`config.mk`:
```
export PLATFORM = asap7
export DESIGN_NAME = axilite_regbank
export DESIGN_NICKNAME = d
export VERILOG_FILES = /design/src/rtl/axilite_regbank_pkg.sv /design/src/rtl/axilite_regbank_cell.sv /design/src/rtl/axilite_regbank.sv
export SDC_FILE = /design/constraint.sdc
export NUM_CORES = 1
export LEC_CHECK = 0
export ABC_CLOCK_PERIOD_IN_PS = 1461
export BUFFER_PORTS_ARGS = -buffer_cell BUFx2_ASAP7_75t_R
export CORE_MARGIN = 0.5
export CORE_UTILIZATION = 46
export CORNER = TC
export CTS_CLUSTER_DIAMETER = 8
export DETAILED_ROUTE_END_ITERATION = 6
export HOLD_SLACK_MARGIN = 6.0
export PLACE_DENSITY = 0.73
export SETUP_SLACK_MARGIN = 15.0
export SLEW_MARGIN = 30
export SYNTH_ARGS = -nofsm -noshare
export SYNTH_HDL_FRONTEND = slang
export SYNTH_SLANG_ARGS = --single-unit
```
`constraint.sdc`:
```
# times in ps, capacitances in fF
create_clock -name aclk -period 1461 [get_ports aclk]
set_input_delay 146.1 -clock aclk [delete_from_list [all_inputs] [get_ports aclk]]
set_output_delay 146.1 -clock aclk [all_outputs]
set_load 2 [all_outputs]
```
`src/rtl/axilite_regbank_pkg.sv`:
```
// Shared constants for the AXI-lite register bank: register modes, response codes,
// the unmapped-read pattern and the write/read FSM state encodings.
package axilite_regbank_pkg;

    localparam logic [1:0] MODE_RW    = 2'd0;
    localparam logic [1:0] MODE_RO    = 2'd1;
    localparam logic [1:0] MODE_W1C   = 2'd2;
    localparam logic [1:0] MODE_PULSE = 2'd3;

    localparam logic [1:0] RESP_OKAY   = 2'b00;
    localparam logic [1:0] RESP_SLVERR = 2'b10;

    localparam logic [11:0] UNMAPPED_RDATA = 12'hBAD;

    typedef enum logic {
        W_IDLE = 1'b0,
        W_RESP = 1'b1
    } wstate_e;

    typedef enum logic {
        R_IDLE = 1'b0,
        R_DATA = 1'b1
    } rstate_e;

endpackage

```
`src/rtl/axilite_regbank_cell.sv`:
```
// One register with its access mode (RW, RO, W1C, PULSE); write lands on the edge we_i is high.
// No backpressure: the bank decides when we_i fires.
module axilite_regbank_cell
    import axilite_regbank_pkg::*;
#(
    parameter int         DATA_W = 32,
    parameter logic [1:0] MODE   = MODE_RW
) (
    input  logic                clk_i,
    input  logic                rst_i,
    input  logic                we_i,
    input  logic [DATA_W-1:0]   wdata_i,
    input  logic [DATA_W/8-1:0] wstrb_i,
    input  logic [DATA_W-1:0]   hw_i,
    output logic [DATA_W-1:0]   q_o
);

    logic [DATA_W-1:0] q_q;
    logic [DATA_W-1:0] q_d;
    logic [DATA_W-1:0] mask;
    logic [DATA_W-1:0] wbits;

    always_comb begin
        for (int b = 0; b < DATA_W/8; b++) begin
            mask[b*8 +: 8] = {8{wstrb_i[b]}};
        end
    end

    assign wbits = wdata_i & mask;

    // W1C: the hardware set is OR-ed in last so it beats a same-cycle clear.
    always_comb begin
        q_d = q_q;
        case (MODE)
            MODE_RW:  if (we_i) q_d = (q_q & ~mask) | wbits;
            MODE_RO:  q_d = hw_i;
            MODE_W1C: q_d = (q_q & ~(we_i ? wbits : '0)) | hw_i;
            default:  q_d = we_i ? wbits : '0;
        endcase
    end

    always_ff @(posedge clk_i or posedge rst_i) begin
        if (rst_i) begin
            q_q <= '0;
        end else begin
            q_q <= q_d;
        end
    end

    assign q_o = q_q;

endmodule

```
`src/rtl/axilite_regbank.sv`:
```
// AXI-lite register bank; write commits one edge after AW and W are both held, read data one edge after AR.
// B/R outputs hold until ready; AXILITE_REGBANK_SLVERR_EN makes unmapped accesses answer SLVERR.
module axilite_regbank
    import axilite_regbank_pkg::*;
#(
    parameter int                    ADDR_W    = 32,
    parameter int                    DATA_W    = 32,
    parameter int                    NUM_REGS  = 8,
    parameter logic [ADDR_W-1:0]     BASE_ADDR = 'h10000000,
    parameter logic [2*NUM_REGS-1:0] REG_MODE  = '0
) (
    input  logic                         aclk,
    input  logic                         areset,
    input  logic [ADDR_W-1:0]            s_axi_awaddr,
    input  logic                         s_axi_awvalid,
    output logic                         s_axi_awready,
    input  logic [DATA_W-1:0]            s_axi_wdata,
    input  logic [DATA_W/8-1:0]          s_axi_wstrb,
    input  logic                         s_axi_wvalid,
    output logic                         s_axi_wready,
    output logic [1:0]                   s_axi_bresp,
    output logic                         s_axi_bvalid,
    input  logic                         s_axi_bready,
    input  logic [ADDR_W-1:0]            s_axi_araddr,
    input  logic                         s_axi_arvalid,
    output logic                         s_axi_arready,
    output logic [DATA_W-1:0]            s_axi_rdata,
    output logic [1:0]                   s_axi_rresp,
    output logic                         s_axi_rvalid,
    input  logic                         s_axi_rready,
    output logic [NUM_REGS*DATA_W-1:0]   reg_out,
    input  logic [NUM_REGS*DATA_W-1:0]   hw_in,
    output logic [NUM_REGS-1:0]          wr_pulse
);

    localparam int SHIFT = $clog2(DATA_W/8);
    localparam int IDX_W = (NUM_REGS > 1) ? $clog2(NUM_REGS) : 1;

`ifdef AXILITE_REGBANK_SLVERR_EN
    localparam logic [1:0]        UNMAPPED_RESP = RESP_SLVERR;
    localparam logic [DATA_W-1:0] UNMAPPED_DATA = '0;
`else
    localparam logic [1:0]        UNMAPPED_RESP = RESP_OKAY;
    localparam logic [DATA_W-1:0] UNMAPPED_DATA = DATA_W'(UNMAPPED_RDATA);
`endif

    function automatic logic decode_hit(input logic [ADDR_W-1:0] addr);
        logic [ADDR_W-1:0] off;
        off = addr - BASE_ADDR;
        return (addr >= BASE_ADDR) && ((off >> SHIFT) < ADDR_W'(NUM_REGS));
    endfunction

    function automatic logic [IDX_W-1:0] decode_idx(input logic [ADDR_W-1:0] addr);
        return IDX_W'((addr - BASE_ADDR) >> SHIFT);
    endfunction

    wstate_e               wstate_q, wstate_d;
    rstate_e               rstate_q, rstate_d;
    logic                  rdy_en_q;
    logic                  aw_held_q, w_held_q;
    logic [ADDR_W-1:0]     awaddr_q;
    logic [DATA_W-1:0]     wdata_q;
    logic [DATA_W/8-1:0]   wstrb_q;
    logic [1:0]            bresp_q, rresp_q;
    logic [DATA_W-1:0]     rdata_q;
    logic [NUM_REGS-1:0]   wr_pulse_q;
    logic                  wr_commit;
    logic                  wr_hit, rd_hit;
    logic [IDX_W-1:0]      wr_idx, rd_idx;
    logic [NUM_REGS-1:0]   wr_we;
    logic [DATA_W-1:0]     rd_val;
    logic [NUM_REGS*DATA_W-1:0] regs;

    assign wr_hit = decode_hit(awaddr_q);
    assign wr_idx = decode_idx(awaddr_q);
    assign rd_hit = decode_hit(s_axi_araddr);
    assign rd_idx = decode_idx(s_axi_araddr);

    // rdy_en_q keeps every ready low through reset and raises them on the first edge after.
    always_comb begin
        wstate_d      = wstate_q;
        wr_commit     = 1'b0;
        s_axi_awready = 1'b0;
        s_axi_wready  = 1'b0;
        case (wstate_q)
            W_IDLE: begin
                s_axi_awready = rdy_en_q && !aw_held_q;
                s_axi_wready  = rdy_en_q && !w_held_q;
                if (aw_held_q && w_held_q) begin
                    wr_commit = 1'b1;
                    wstate_d  = W_RESP;
                end
            end
            W_RESP: if (s_axi_bready) wstate_d = W_IDLE;
        endcase
    end

    always_comb begin
        rstate_d      = rstate_q;
        s_axi_arready = 1'b0;
        case (rstate_q)
            R_IDLE: begin
                s_axi_arready = rdy_en_q;
                if (s_axi_arvalid && rdy_en_q) rstate_d = R_DATA;
            end
            R_DATA: if (s_axi_rready) rstate_d = R_IDLE;
        endcase
    end

    always_comb begin
        for (int i = 0; i < NUM_REGS; i++) begin
            wr_we[i] = wr_commit && wr_hit && (wr_idx == IDX_W'(i));
        end
    end

    always_comb begin
        rd_val = '0;
        for (int i = 0; i < NUM_REGS; i++) begin
            if (rd_idx == IDX_W'(i)) rd_val = regs[i*DATA_W +: DATA_W];
        end
    end

    always_ff @(posedge aclk or posedge areset) begin
        if (areset) begin
            wstate_q   <= W_IDLE;
            rstate_q   <= R_IDLE;
            rdy_en_q   <= 1'b0;
            aw_held_q  <= 1'b0;
            w_held_q   <= 1'b0;
            awaddr_q   <= '0;
            wdata_q    <= '0;
            wstrb_q    <= '0;
            bresp_q    <= RESP_OKAY;
            rresp_q    <= RESP_OKAY;
            rdata_q    <= '0;
            wr_pulse_q <= '0;
        end else begin
            wstate_q   <= wstate_d;
            rstate_q   <= rstate_d;
            rdy_en_q   <= 1'b1;
            wr_pulse_q <= wr_we;
            if (s_axi_awvalid && s_axi_awready) begin
                aw_held_q <= 1'b1;
                awaddr_q  <= s_axi_awaddr;
            end
            if (s_axi_wvalid && s_axi_wready) begin
                w_held_q <= 1'b1;
                wdata_q  <= s_axi_wdata;
                wstrb_q  <= s_axi_wstrb;
            end
            if (wr_commit) begin
                aw_held_q <= 1'b0;
                w_held_q  <= 1'b0;
                bresp_q   <= wr_hit ? RESP_OKAY : UNMAPPED_RESP;
            end
            if (s_axi_arvalid && s_axi_arready) begin
                rdata_q <= rd_hit ? rd_val : UNMAPPED_DATA;
                rresp_q <= rd_hit ? RESP_OKAY : UNMAPPED_RESP;
            end
        end
    end

    for (genvar g = 0; g < NUM_REGS; g++) begin : g_cell
        axilite_regbank_cell #(
            .DATA_W (DATA_W),
            .MODE   (REG_MODE[2*g +: 2])
        ) u_cell (
            .clk_i   (aclk),
            .rst_i   (areset),
            .we_i    (wr_we[g]),
            .wdata_i (wdata_q),
            .wstrb_i (wstrb_q),
            .hw_i    (hw_in[g*DATA_W +: DATA_W]),
            .q_o     (regs[g*DATA_W +: DATA_W])
        );
    end

    assign reg_out      = regs;
    assign wr_pulse     = wr_pulse_q;
    assign s_axi_bvalid = (wstate_q == W_RESP);
    assign s_axi_bresp  = bresp_q;
    assign s_axi_rvalid = (rstate_q == R_DATA);
    assign s_axi_rdata  = rdata_q;
    assign s_axi_rresp  = rresp_q;

endmodule

```
# == Word-level counts from Yosys, hierarchy flattened ==
# Index checks and enable logic that the tools add are counted.
# totals
reg_bits,369
input_bits,363
out_inout_bits,305
word_cells,105
# classes
n_addsub,2
n_lt_le_gt_ge,4
n_eq_ne,14
muxes,23
n_bitwise,20
reduce_logical,24
# op_table
operator,n
32-bit AND,9
32-bit 2-to-1 mux,9
32-bit bitwise OR,8
32-bit by 29-bit greater-or-equal comparator with 1-bit output (second input constant),2
32-bit by 29-bit subtractor with 32-bit output (second input constant),2
30-bit by 4-bit less-than comparator with 1-bit output (second input constant),2
32-bit inverter,1
3-bit equality test (second input constant),8
1-bit logical AND,18
3-bit by 2-bit equality test with 1-bit output (second input constant),4
1-bit 2-to-1 mux,12
3-bit by 1-bit equality test with 1-bit output (second input constant),2
3-bit zero test,2
1-bit case mux with 2 select lines,2
2-bit nonzero test,2
1-bit zero test,2
1-bit inverter,2

# == Longest topological paths before layout ==
# Gate-level depths: netlist of the first run.
# depth
word_depth,11
ltp_mapped,8

# == Hierarchy ==
# From an unflattened synthesis of the first run, not the netlist that was laid out.
# unflattened
hier_cells,1835
area_unflattened_um2,265.181
# modules_own_cells
module,instances,cells_each,area_per_inst_um2
axilite_regbank_cell,8,138,20.849
axilite_regbank,1,731,98.386

# == Worst setup path after synthesis of the first run ==
# OpenSTA, ideal clock, no wires.
# synth_path
kind,in2reg
from,input s_axi_araddr[5]
to,register rdata_q[12] (netlist: s_axi_rdata[12])
arrival_time_ps,359.9
required_ps,1440.1
setup_slack_ps,1080.2
path_stages,7
cell_sequence,OR4x1 -> OR5x1 -> OR5x1 -> NOR2x1 -> BUFx6f -> BUFx12f -> AO32x2
# synth_between
elab_chain_cells,4
elab_cells_between_ends,5
# synth_rtl
item,line,rtl
start: declaration,axilite_regbank.sv:24,"input logic [ADDR_W-1:0] s_axi_araddr,"
32-bit by 29-bit subtractor with 32-bit output,n/a,
30-bit by 4-bit less-than comparator with 1-bit output,axilite_regbank.sv:50,return (addr >= BASE_ADDR) && ((off >> SHIFT) < ADDR_W'(NUM_REGS));
1-bit logical AND *,axilite_regbank.sv:50,
32-bit 2-to-1 mux *,axilite_regbank.sv:157,rdata_q <= rd_hit ? rd_val : UNMAPPED_DATA;
end signal: assignment,axilite_regbank.sv:157,
end: declaration,axilite_regbank.sv:65,logic [DATA_W-1:0] rdata_q;
# Mark *: on every way between the ends. The rest lies on a longest branch, timed or not.
# A chain may end at the register's enable or synchronous reset.

# == Final worst setup path of the first run ==
# layout_path
from,register awaddr_q[13]
to,register g_cell[3].u_cell.q_q[29]
# layout_between
elab_chain_cells,5
elab_cells_between_ends,6
# layout_rtl
item,line,rtl
start: declaration,axilite_regbank.sv:61,logic [ADDR_W-1:0] awaddr_q;
start signal: assignment,axilite_regbank.sv:144,awaddr_q <= s_axi_awaddr;
32-bit by 29-bit subtractor with 32-bit output,n/a,
30-bit by 4-bit less-than comparator with 1-bit output,axilite_regbank.sv:50,
1-bit logical AND *,axilite_regbank.sv:50,
1-bit logical AND * (2 in series),axilite_regbank.sv:112,wr_we[i] = wr_commit && wr_hit && (wr_idx == IDX_W'(i));
end signal: assignment,axilite_regbank_cell.sv:46,q_q <= q_d;
end: declaration,axilite_regbank_cell.sv:18,logic [DATA_W-1:0] q_q;
# Marks and branches as above.

==> results of run 1 <==
-- layer usage --
metal	wire [µm]	vias to the layer above	part of all wire (%)	track usage, %
M2	2700	12432	31	38.0
M6	12	0	0.14	0
M7	0	-	0	0
M4	2000	280	23	9.26
M1	-	7674	-	-
M5	213	16	2.5	2.50
M3	3750	2793	43	28.2
-- where the power goes --
group | switching (mW) | internal [mW] | leakage, nW
Clock | 0.132 | 0.142 | 17.6
Sequential | 0.0189 | 0.230 | 55.3
Combinational | 0.142 | 0.0712 | 203
-- layout by cell type (no fill, tap or decap), types with 14 or more instances in the layout --
master | synthesis | layout
BUFx6f | 1 | 18
BUFx16f | 0 | 28
DFFASRHQNx1 | 367 | 367
BUFx3 | 21 | 18
OR4x1 | 291 | 291
OAI22x1 | 54 | 54
OA21x2 | 374 | 374
NAND2x1 | 64 | 64
AO32x1 | 14 | 14
BUFx2 | 129 | 403
AND4x2 | 30 | 30
INVx1 | 354 | 353
TIEHIx1 | 1 | 368
AND2x2 | 38 | 38
OR3x1 | 19 | 19
AO21x1 | 43 | 43
NOR2x1 | 31 | 31
-- final timing paths --
kind | start | endpoint | cells after the start
max | awaddr_q[13] | g_cell[3].u_cell.q_o[29] | 10
min | s_axi_rready | s_axi_rvalid | 2
max reg2reg | awaddr_q[13] | g_cell[3].u_cell.q_o[29] | 10
min reg2reg | s_axi_rdata[0] | s_axi_rdata[0] | 1
max in group asynchronous | areset | s_axi_rdata[19] | 7
min in group asynchronous | areset | g_cell[7].u_cell.q_o[0] | 2
-- cells in the mapped netlist, drive strengths merged (2+ instances only) --
cell type / instances
AO21: 43
AO32: 24
OR5: 6
AOI22: 6
INV: 356
NOR2: 31
AND5: 4
OAI21: 2
OR3: 19
OR4: 291
DFFASRHQN: 367
AND4: 41
OA33: 2
OR2: 9
OA222: 5
NAND2: 64
AND2: 38
AND3: 5
OA21: 374
NAND3: 4
OA211: 5
BUF: 152
OA22: 11
OAI22: 54
-- layout make-up --
| cell class | count | area (µm²) |
|---|---|---|
| sequential | 367 | 139 |
| clock buffer | 31 | 9.04 |
| tie | 372 | 16.3 |
| multi-input combinational | 1039 | 108 |
| fill | 3023 | 257 |
| timing repair buffer | 450 | 37.3 |
| inverter | 356 | 15.7 |
| clock inverter | 19 | 3.78 |
| tap | 180 | 5.25 |
-- registers in the layout (all words and copies together) (netlist names) --
register and cells:
g_cell.u_cell.q_o 256, s_axi_rdata 32, wdata_q 32, awaddr_q 30
wr_pulse 8, wstrb_q 4, aw_held_q 1, rdy_en_q 1
s_axi_bvalid 1, s_axi_rvalid 1, w_held_q 1
-- cell families after synthesis --
group | share of synthesized area (%)
AOI/OAI and AO/OA | 20.9
DFF | 50.7
other | 0.0319
and+or+nand+nor | 18.5
buffers and inverters | 9.93
==> summary.txt, run 1 <==
Outcome
  – Status: finished, final reports clean

Synth
  – Synth warn: 1
  – Yosys reg bits: about 370
  – Mean Syn Cell Area: about 0.14 µm²
  – Top cell type's share of synthesized area: around half
  – Asr flop ratio synth: 100%
  – Largest cells by area after synthesis: DFFASRHQNx1 51%, OA21x2 14%, OR4x1 11%
  – Synthesized area: 274 µm²
  – Cell taking the most area after synthesis: DFFASRHQNx1
  – Post-Syn Instances: 1916
  – Yosys cell types: 34
  – Post-synthesis sequential area ratio: 50.7%
  – Primary FF master, synth: DFFASRHQNx1

Critical path
  – Crit Path Max Fanout: between 70 and 80
  – Sum of buffers and inverters on the critical path: 5
  – Worst path required time: 1549 ps
  – CP Cell Sequence: AND4x1 -> AND5x1 -> NAND2x1 -> BUFx6f -> BUFx24 -> BUFx24 -> BUFx6f -> BUFx24 -> OR4x1 -> OA21x2
  – Crit Path Class: flop to flop
  – CP Capture Type: flop
  – CP Launch Type: flop
  – CP max stage cell: DFFASRHQNx1
  – CP delay by family, top: buffers and inverters
  – CP arrival: roughly 580 ps
  – CP peak stage delay: 63 ps
  – Setup slack, reg-to-reg: between 900 and 1000 ps
  – Most Frequent Cell on Critical Path: BUFx24

Final layout
  – Final core occ: a little under three fifths
  – # diodes: 0
  – Area grow syn2layout: 21.8%
  – Nets: ~3000
  – Post-route cell area: about 330 µm²
  – Post-route insts no fill: about 2800
  – Layout cell share with drive strength beyond 1: between 30% and 40%

Place
  – Inst Count DP: 2746
  – Post-DP Area: about 320 µm²
  – Final HPWL DP: roughly 5.8 mm
  – IO buf count: 403
  – Pre-CTS setup slack: approximately 870 ps
  – Routability cong.: 0.593

Clock tree
  – Post_cts resized: 0
  – Root Buffer Master: BUFx8
  – H-tree levels: 1
  – Hold_buf cts: 0
  – CTS tree: built
  – Maximum clock path buffer count: 3
  – Clock slew at reported path FFs: between 15 and 20 ps
  – Skew-Pair Late Insertion Delay: 103 ps
  – CTS buffer count: 27
  – # clock sinks: roughly 370
  – Setup Fix Bufs, Post-CTS: 0

STA
  – Fin Hold WS: 52.0 ps
  – Clock Skew: between 10 and 15 ps
  – Final Critical Period: just under 500 ps
  – Fmax: 2010 MHz
  – Slew HR: between 10% and 20%
  – Max-slew violations: 0
  – RSZ-0062 raised after global routing: no
  – Tcrit/Tclk final: approximately a third
  – Final setup fails: 0
  – Endpoints failing hold: 0
  – Setup tns final: 0 ps
  – PnR worst setup slack: just under 1000 ps
  – Least-Margin Pin Slew: around 270 ps

Global route
  – First-pass GRT wire length: roughly 12 mm
  – Vias in the first global route: approximately 20000
  – GRT overflow: 0
  – Largest net degree at the start of global routing: roughly 150
  – GRT Resource Usage Total: between 15 and 20%

Drt
  – Per-cell routed wire length: slightly above 3 µm
  – Via count: roughly 23000
  – Routed Antenna Nets: 0
  – Vias per std cell: between 8 and 9
  – Initial DRC count: approximately 630
  – DRC Markers: 0
  – Post-Route WL: 8.67 mm
  – DRT Pass-1 Iters: 4

Die
  – Die Footprint: 646 µm²
  – Die Wd: 25.4 µm
  – Site Rows: 90
  – IO Pins: 668
  – Starting Density: approximately 46%
  – Placeable Area: roughly 590 µm²
  – Die height: 25.4 µm

Flow run
  – Count of max-cap constraint violations: 0

Pwr
  – PwrDens: roughly 2200 mW/mm²
  – Lkg Pwr: 276 nW
  – VDD IR max: 1070 µV
  – Final Total Pwr: between 0.7 and 0.8 mW

Hold path
  – Hold/Removal Path Class: primary input to flop
Power figures use the tool's default switching activity.
==> run 2, diff against run 1 <==
--- a/config.mk
+++ b/config.mk
@@ -5,7 +5,7 @@
 export SDC_FILE = /design/constraint.sdc
 export NUM_CORES = 1
 export LEC_CHECK = 0
-export ABC_CLOCK_PERIOD_IN_PS = 1461
+export ABC_CLOCK_PERIOD_IN_PS = 436
 export BUFFER_PORTS_ARGS = -buffer_cell BUFx2_ASAP7_75t_R
 export CORE_MARGIN = 0.5
 export CORE_UTILIZATION = 46
@@ -13,7 +13,7 @@
 export CTS_CLUSTER_DIAMETER = 8
 export DETAILED_ROUTE_END_ITERATION = 6
 export HOLD_SLACK_MARGIN = 6.0
-export PLACE_DENSITY = 0.73
+export PLACE_DENSITY = 0.76
 export SETUP_SLACK_MARGIN = 15.0
 export SLEW_MARGIN = 30
 export SYNTH_ARGS = -nofsm -noshare
==> constraint.sdc (replaced) <==
# times in ps, capacitances in fF
create_clock -name aclk -period 436 [get_ports aclk]
set_input_delay 43.6 -clock aclk [delete_from_list [all_inputs] [get_ports aclk]]
set_output_delay 43.6 -clock aclk [all_outputs]
set_load 2 [all_outputs]
==> run 2 against run 1 <==
  * Die area stayed put
  * Via count is 5.2% higher
  * Power grew to 3.5 times the previous value
  * Largest cell class unchanged
  * Clock skew is 0.19 ps higher
  * Global-route usage is 0.68 points higher
  * Highest routed layer unchanged
  * Sequential share of layout area is 1.6 points lower
  * Sequential cell count stayed put
  * Non-clock buffer count is 203 higher
  * First-iteration DRC count is 16% higher
  * Register-to-register slack worse by 920 ps
  * Critical path type unchanged
  * Count of clock-buffer cells in the layout stayed put
  * Combinational power grew to 3.9 times the previous value
==> summary.txt, run 2 (synthesized netlist as in run 1, its figures left out) <==
STA
  – Least-Margin Pin Slew: about 210 ps
  – RSZ-0062 raised after global routing: no
  – Clock Skew: around 13 ps
  – Slew HR: between 30% and 40%
  – Fmax: around 2600 MHz
  – Setup tns final: 0 ps
  – Final setup fails: 0
  – Tcrit/Tclk final: between 80 and 90%
  – Final Critical Period: 387 ps
  – Fin Hold WS: between 7 and 8 ps
  – Endpoints failing hold: 0
  – Max-slew violations: 0

Global route
  – GRT overflow: 0
  – M4 usage: under 10%
  – Largest net degree at the start of global routing: about 120
  – GRT Resource Usage Total: around 16%
  – First-pass GRT wire length: 12.9 mm
  – GRT Max-Usage Layer: M2
  – Vias in the first global route: ~21000
  – Grt M3 use: between 30% and 40%
  – M2 Resource Use GR: 38.8%

Die
  – Die Footprint: between 600 and 700 µm²
  – IO Pins: 668
  – Die Wd: between 20 and 30 µm
  – Die height: approximately 25 µm
  – Site Rows: 90
  – Starting Density: 46.4%
  – Placeable Area: ~590 µm²

Final layout
  – Commonest non-fill, non-tap cell in the layout: BUFx2
  – Final core occ: 58.7%
  – Largest register FFs: between 200 and 300
  – Nets: around 3200
  – Area grow syn2layout: 26.7%
  – # diodes: 0
  – FILL cells: about 2800
  – Layout cell share with drive strength beyond 1: a little over two fifths
  – Leading cell types in the layout, fill and taps excluded: 612 x BUFx2, 374 x OA21x2, 368 x TIEHIx1, 367 x DFFASRHQNx1, 353 x INVx1

Critical path
  – CP delay by family, top: simple AND/OR/NAND/NOR gates
  – CP peak stage delay: 70 ps
  – CP arrival: roughly 470 ps
  – Crit Path Max Fanout: 86
  – Sum of buffers and inverters on the critical path: 1
  – CP Cell Sequence: AND4x1 -> AND5x1 -> NAND2x1 -> BUFx6f -> OR4x1 -> OA21x2
  – Reg2reg end: g_cell[0].u_cell.q_o[8]
  – Critical path destination: g_cell[0].u_cell.q_o[8]
  – Worst path required time: between 500 and 600 ps
  – Reg2reg start: awaddr_q[12]
  – Worst setup path startpoint: awaddr_q[12]
  – CP max stage cell: DFFASRHQNx1
  – CP Launch Type: flop
  – Reg2Reg Depth: 6
  – Crit Path Class: flop to flop
  – Setup slack, reg-to-reg: 49 ps
  – WP depth: 6
  – CP Capture Type: flop

Hold path
  – Hold/Removal Path Class: primary input to async pin

Place
  – IO buf count: 403
  – Final HPWL DP: 5.91 mm
  – Routability cong.: just over 0.6

Pwr
  – Lkg Pwr: 284 nW
  – VDD IR max: approximately 3300 µV
  – Final Total Pwr: about 2.6 mW
  – PwrDens: 7460 mW/mm²

Flow run
  – Count of max-cap constraint violations: 0

Drt
  – Vias per std cell: roughly 8
  – Via count: between 20000 and 25000
  – Per-cell routed wire length: roughly 3 µm
  – Routed Antenna Nets: 0
  – DRT Pass-1 Iters: 6
  – DRC Markers: 0
  – Initial DRC count: between 700 and 800
  – Post-Route WL: 9.03 mm

Clock tree
  – CTS tree: built
  – # clock sinks: between 300 and 400
  – Clock slew at reported path FFs: 18 ps
  – Root Buffer Master: BUFx8
  – Maximum clock path buffer count: 3
  – Skew-Pair Late Insertion Delay: just over 100 ps
  – H-tree levels: 1
  – CTS buffer count: 27

Outcome
  – Status: finished, final reports clean
-- run 2: cell count changes in the layout (fill, tap and decap cells not counted), sizes merged --
cell / previous run / this run
BUF: 481 / 684
INV: 368 / 362
CKINVDC: 7 / 12
-- run 2: layout make-up --
class                           instances  area [µm²]  area share, %
Multi-Input combinational cell       1039         108           31.1
Clock buffer                           31        8.98           2.58
Clock inverter                         18        5.00           1.44
Tap cell                              180        5.25           1.51
Tie cell                              372        16.3           4.68
Sequential cell                       367         139           40.0
Inverter                              356        15.8           4.53
Timing Repair Buffer                  653        49.3           14.2
-- run 2: per-layer routing --
layer  routed length, µm  vias to the layer above
M3                  4060                     2852
M5                   183                        6
M7                     0                        -
M1                     -                     8079
M6                     2                        0
M2                  2760                    13224
M4                  2030                      243
-- run 2: timing repair --
action | 4_1_cts | 5_1_grt
endpoints found under the hold margin | 151 | 0
resized for setup | 0 | 0
hold buffers | 210 | 0
setup buffers | 0 | 0
endpoints found under the setup margin | 0 | 0
-- run 2: worst min-delay path by stage --
stage                         startpoint                  endpoint  slack, ps  cells past startpoint
after floorplan             s_axi_rready              s_axi_rvalid         40                      1
after global placement      s_axi_rready              s_axi_rvalid         57                      2
after detailed placement  s_axi_rdata[0]            s_axi_rdata[0]         57                      1
after CTS                         areset  g_cell[5].u_cell.q_o[12]          6                      5
after global routing              areset  g_cell[5].u_cell.q_o[12]          8                      5
final                             areset  g_cell[5].u_cell.q_o[12]          7                      5
-- run 2: tightest hold or removal path, stage by stage --
cell	delay, ps
BUFx2	15
BUFx2	17
BUFx2	17
BUFx2	25
INVx11	14
-- run 2: power breakdown --
| part | total (mW) | switching, mW | internal [mW] |
|---|---|---|---|
| Sequential | 0.834 | 0.0619 | 0.772 |
| Combinational | 0.829 | 0.520 | 0.309 |
| Clock | 0.931 | 0.454 | 0.477 |
| Total | 2.59 | 1.04 | 1.56 |
-- run 2: through the flow --
| step | setup WS [ps] | instance area (µm²) | instances |
|---|---|---|---|
| after detailed placement | 74.7 | 318 | 2757 |
| final | 49.3 | 348 | 3016 |
| after floorplan | 62.3 | 291 | 2286 |
| after CTS | 63.7 | 348 | 3016 |
| after global routing | 43.9 | 348 | 3016 |
| after global placement | 77.1 | 318 | 2757 |
==> run 3, diff against run 2 <==
--- a/config.mk
+++ b/config.mk
@@ -6,14 +6,16 @@
 export NUM_CORES = 1
 export LEC_CHECK = 0
 export ABC_CLOCK_PERIOD_IN_PS = 436
-export BUFFER_PORTS_ARGS = -buffer_cell BUFx2_ASAP7_75t_R
+export CELL_PAD_IN_SITES_DETAIL_PLACEMENT = 1
+export CELL_PAD_IN_SITES_GLOBAL_PLACEMENT = 1
 export CORE_MARGIN = 0.5
-export CORE_UTILIZATION = 46
+export CORE_UTILIZATION = 45
 export CORNER = TC
 export CTS_CLUSTER_DIAMETER = 8
 export DETAILED_ROUTE_END_ITERATION = 6
+export DONT_BUFFER_PORTS = 1
 export HOLD_SLACK_MARGIN = 6.0
-export PLACE_DENSITY = 0.76
+export PLACE_DENSITY_LB_ADDON = 0.1
 export SETUP_SLACK_MARGIN = 15.0
 export SLEW_MARGIN = 30
 export SYNTH_ARGS = -nofsm -noshare
==> run 3 against run 2 <==
  * Combinational power about the same
  * Clock skew decreased by 3.5 ps
  * Count of clock-buffer cells in the layout increased by 14
  * Setup slack improved by 3.1 ps
  * Critical endpoint is now g_cell[2].u_cell.q_o[10]
  * Register-to-register slack improved by 3 ps
  * Sequential cell count unchanged
  * Hold slack improved by 3.8 ps
  * Maximum frequency increased by 0.80%
  * Critical path depth unchanged
  * Cell area decreased by 7.2%
  * Highest routed layer unchanged
  * Critical path type unchanged
  * Via count decreased by 5.6%
  * Cell count decreased by 11%
==> summary.txt, run 3 (synthesized netlist as in run 1, its figures left out) <==
Final layout
  – FF/Latch Area: approximately 140 µm²
  – Layout cell share with drive strength beyond 1: ~34%
  – Commonest non-fill, non-tap cell in the layout: OA21x2
  – Nets: between 2000 and 3000
  – Largest register FFs: 256
  – Footprint of the multi-input gates: ~110 µm²
  – Leading cell types in the layout, fill and taps excluded: 374 x OA21x2, 368 x TIEHIx1, 367 x DFFASRHQNx1, 353 x INVx1, 291 x OR4x1
  – FILL cells: 4126
  – Final core occ: ~53%
  – # diodes: 0
  – Post-route insts no fill: about 2700
  – Post-route cell area: approximately 320 µm²
  – Area grow syn2layout: 17.5%

Clock tree
  – CTS buffer count: 36
  – H-tree levels: 2
  – Setup Fix Bufs, Post-CTS: 0
  – Clock slew at reported path FFs: 14 ps
  – CTS tree: built
  – # clock sinks: 367
  – Skew-Pair Late Insertion Delay: between 90 and 100 ps
  – Maximum clock path buffer count: 3
  – Root Buffer Master: BUFx8

STA
  – Setup tns final: 0 ps
  – Tcrit/Tclk final: about 88%
  – PnR worst setup slack: approximately 52 ps
  – Least-Margin Pin Slew: approximately 220 ps
  – Fmax: ~2600 MHz
  – RSZ-0062 raised after global routing: no
  – Final Critical Period: around 380 ps
  – Clock Skew: approximately 10 ps
  – Final setup fails: 0
  – Max-slew violations: 0
  – Slew HR: a little under a third
  – Endpoints failing hold: 0

Place
  – Inst Count DP: about 2400
  – Pre-CTS setup slack: ~69 ps
  – Post-DP Area: between 200 and 300 µm²
  – IO buf count: 0
  – Final HPWL DP: 6.08 mm
  – Routability cong.: ~0.59

Die
  – Placeable Area: between 600 and 700 µm²
  – Starting Density: between 40 and 50%
  – Die Footprint: ~660 µm²
  – Die Wd: 25.7 µm
  – IO Pins: 668
  – Die height: about 26 µm
  – Site Rows: ~90

Global route
  – Vias in the first global route: between 20000 and 25000
  – GRT overflow: 0
  – GRT Resource Usage Total: between 10% and 20%
  – First-pass GRT wire length: 13.7 mm
  – Largest net degree at the start of global routing: 122

Outcome
  – Status: finished, final reports clean

Critical path
  – CP Launch Type: flop
  – CP arrival: between 400 and 500 ps
  – CP delay by family, top: simple AND/OR/NAND/NOR gates
  – CP max stage cell: DFFASRHQNx1
  – CP Capture Type: flop
  – CP Cell Sequence: INVx2 -> AND4x1 -> AND4x1 -> BUFx3 -> AND4x2 -> OA21x2
  – Most Frequent Cell on Critical Path: AND4x1
  – Sum of buffers and inverters on the critical path: 2
  – CP peak stage delay: 72 ps
  – Crit Path Max Fanout: 15
  – Worst path required time: 504 ps
  – Crit Path Class: flop to flop

Pwr
  – Lkg Pwr: around 240 nW
  – PwrDens: approximately 8400 mW/mm²
  – VDD IR max: around 3000 µV

Drt
  – Per-cell routed wire length: 3.60 µm
  – Routed Antenna Nets: 0
  – Vias per std cell: ~8.6
  – DRC Markers: 0
  – DRT Pass-1 Iters: 4
  – Post-Route WL: between 9 and 10 mm
  – Via count: roughly 23000
  – Initial DRC count: 500

Hold path
  – Hold/Removal Path Class: primary input to flop

Flow run
  – Count of max-cap constraint violations: 0
[run 3: cell count changes in the layout (fill, tap and decap cells not counted), moves of 3 or more]
cell          previous run  this run
CKINVDCx6p67             5         1
INVx3                    3         6
BUFx6f                  10         7
BUFx16f                 24        32
INVx4                    1         4
BUFx2                  612       264
INVx6                    0         6
[run 3: worst paths after layout]
| check | start | end | slack, ps | depth (start not counted) |
|---|---|---|---|---|
| hold / removal | s_axi_wdata[31] | wdata_q[31] | 11 | 4 |
| hold reg to reg | s_axi_rdata[0] | s_axi_rdata[0] | 58 | 1 |
| min in group asynchronous | areset | g_cell[6].u_cell.q_o[15] | 13 | 4 |
| setup / recovery | aw_held_q | g_cell[2].u_cell.q_o[10] | 52 | 6 |
| setup reg to reg | aw_held_q | g_cell[2].u_cell.q_o[10] | 52 | 6 |
| max in group asynchronous | areset | wdata_q[25] | 293 | 6 |
[run 3: timing repair]
action / CTS / global route
endpoints found under the setup margin: 0 / 0
hold endpoints to repair: 175 / 3
hold buffers: 256 / 3
[run 3: per-layer routing]
| metal | up-vias | routed length (µm) | GRT usage [%] |
|---|---|---|---|
| M5 | 4 | 205 | 2.37 |
| M4 | 254 | 1940 | 11.8 |
| M3 | 2264 | 4250 | 31.4 |
| M2 | 13122 | 3230 | 39.4 |
| M6 | 0 | 5 | 0 |
| M1 | 7398 | - | - |
| M7 | - | 0 | 0 |
[run 3: layout make-up]
class	instances	area share, %
inverter	356	4.89
tap	182	1.65
clock inverter	18	0.610
sequential	367	43.1
tie	372	5.05
multi-input combinational	1039	33.5
timing repair buffer	301	7.48
clock buffer	45	3.71
[run 3: power by group]
part	total [mW]	internal, mW	switching [mW]
logic	0.826	0.307	0.519
registers	0.842	0.775	0.0664
clock network	1.04	0.594	0.447
[run 3: worst reg2reg max path, stage delays in order, from the launching register on]
cell and delay, ps:
DFFASRHQNx1 72, INVx2 21, AND4x1 57, AND4x1 68
BUFx3 44, AND4x2 65, OA21x2 34
[run 3: through the flow]
| stage | hold WS [ps] | power (mW) |
|---|---|---|
| 6_report | 11.1 | 2.71 |
| 5_1_grt | 6.28 | 2.77 |
| 4_1_cts | 6.21 | 2.67 |
| 3_5_place_dp | 32.4 | 1.50 |
| 3_3_place_gp | 34.0 | 1.49 |
| 2_1_floorplan | 40.4 | 1.42 |
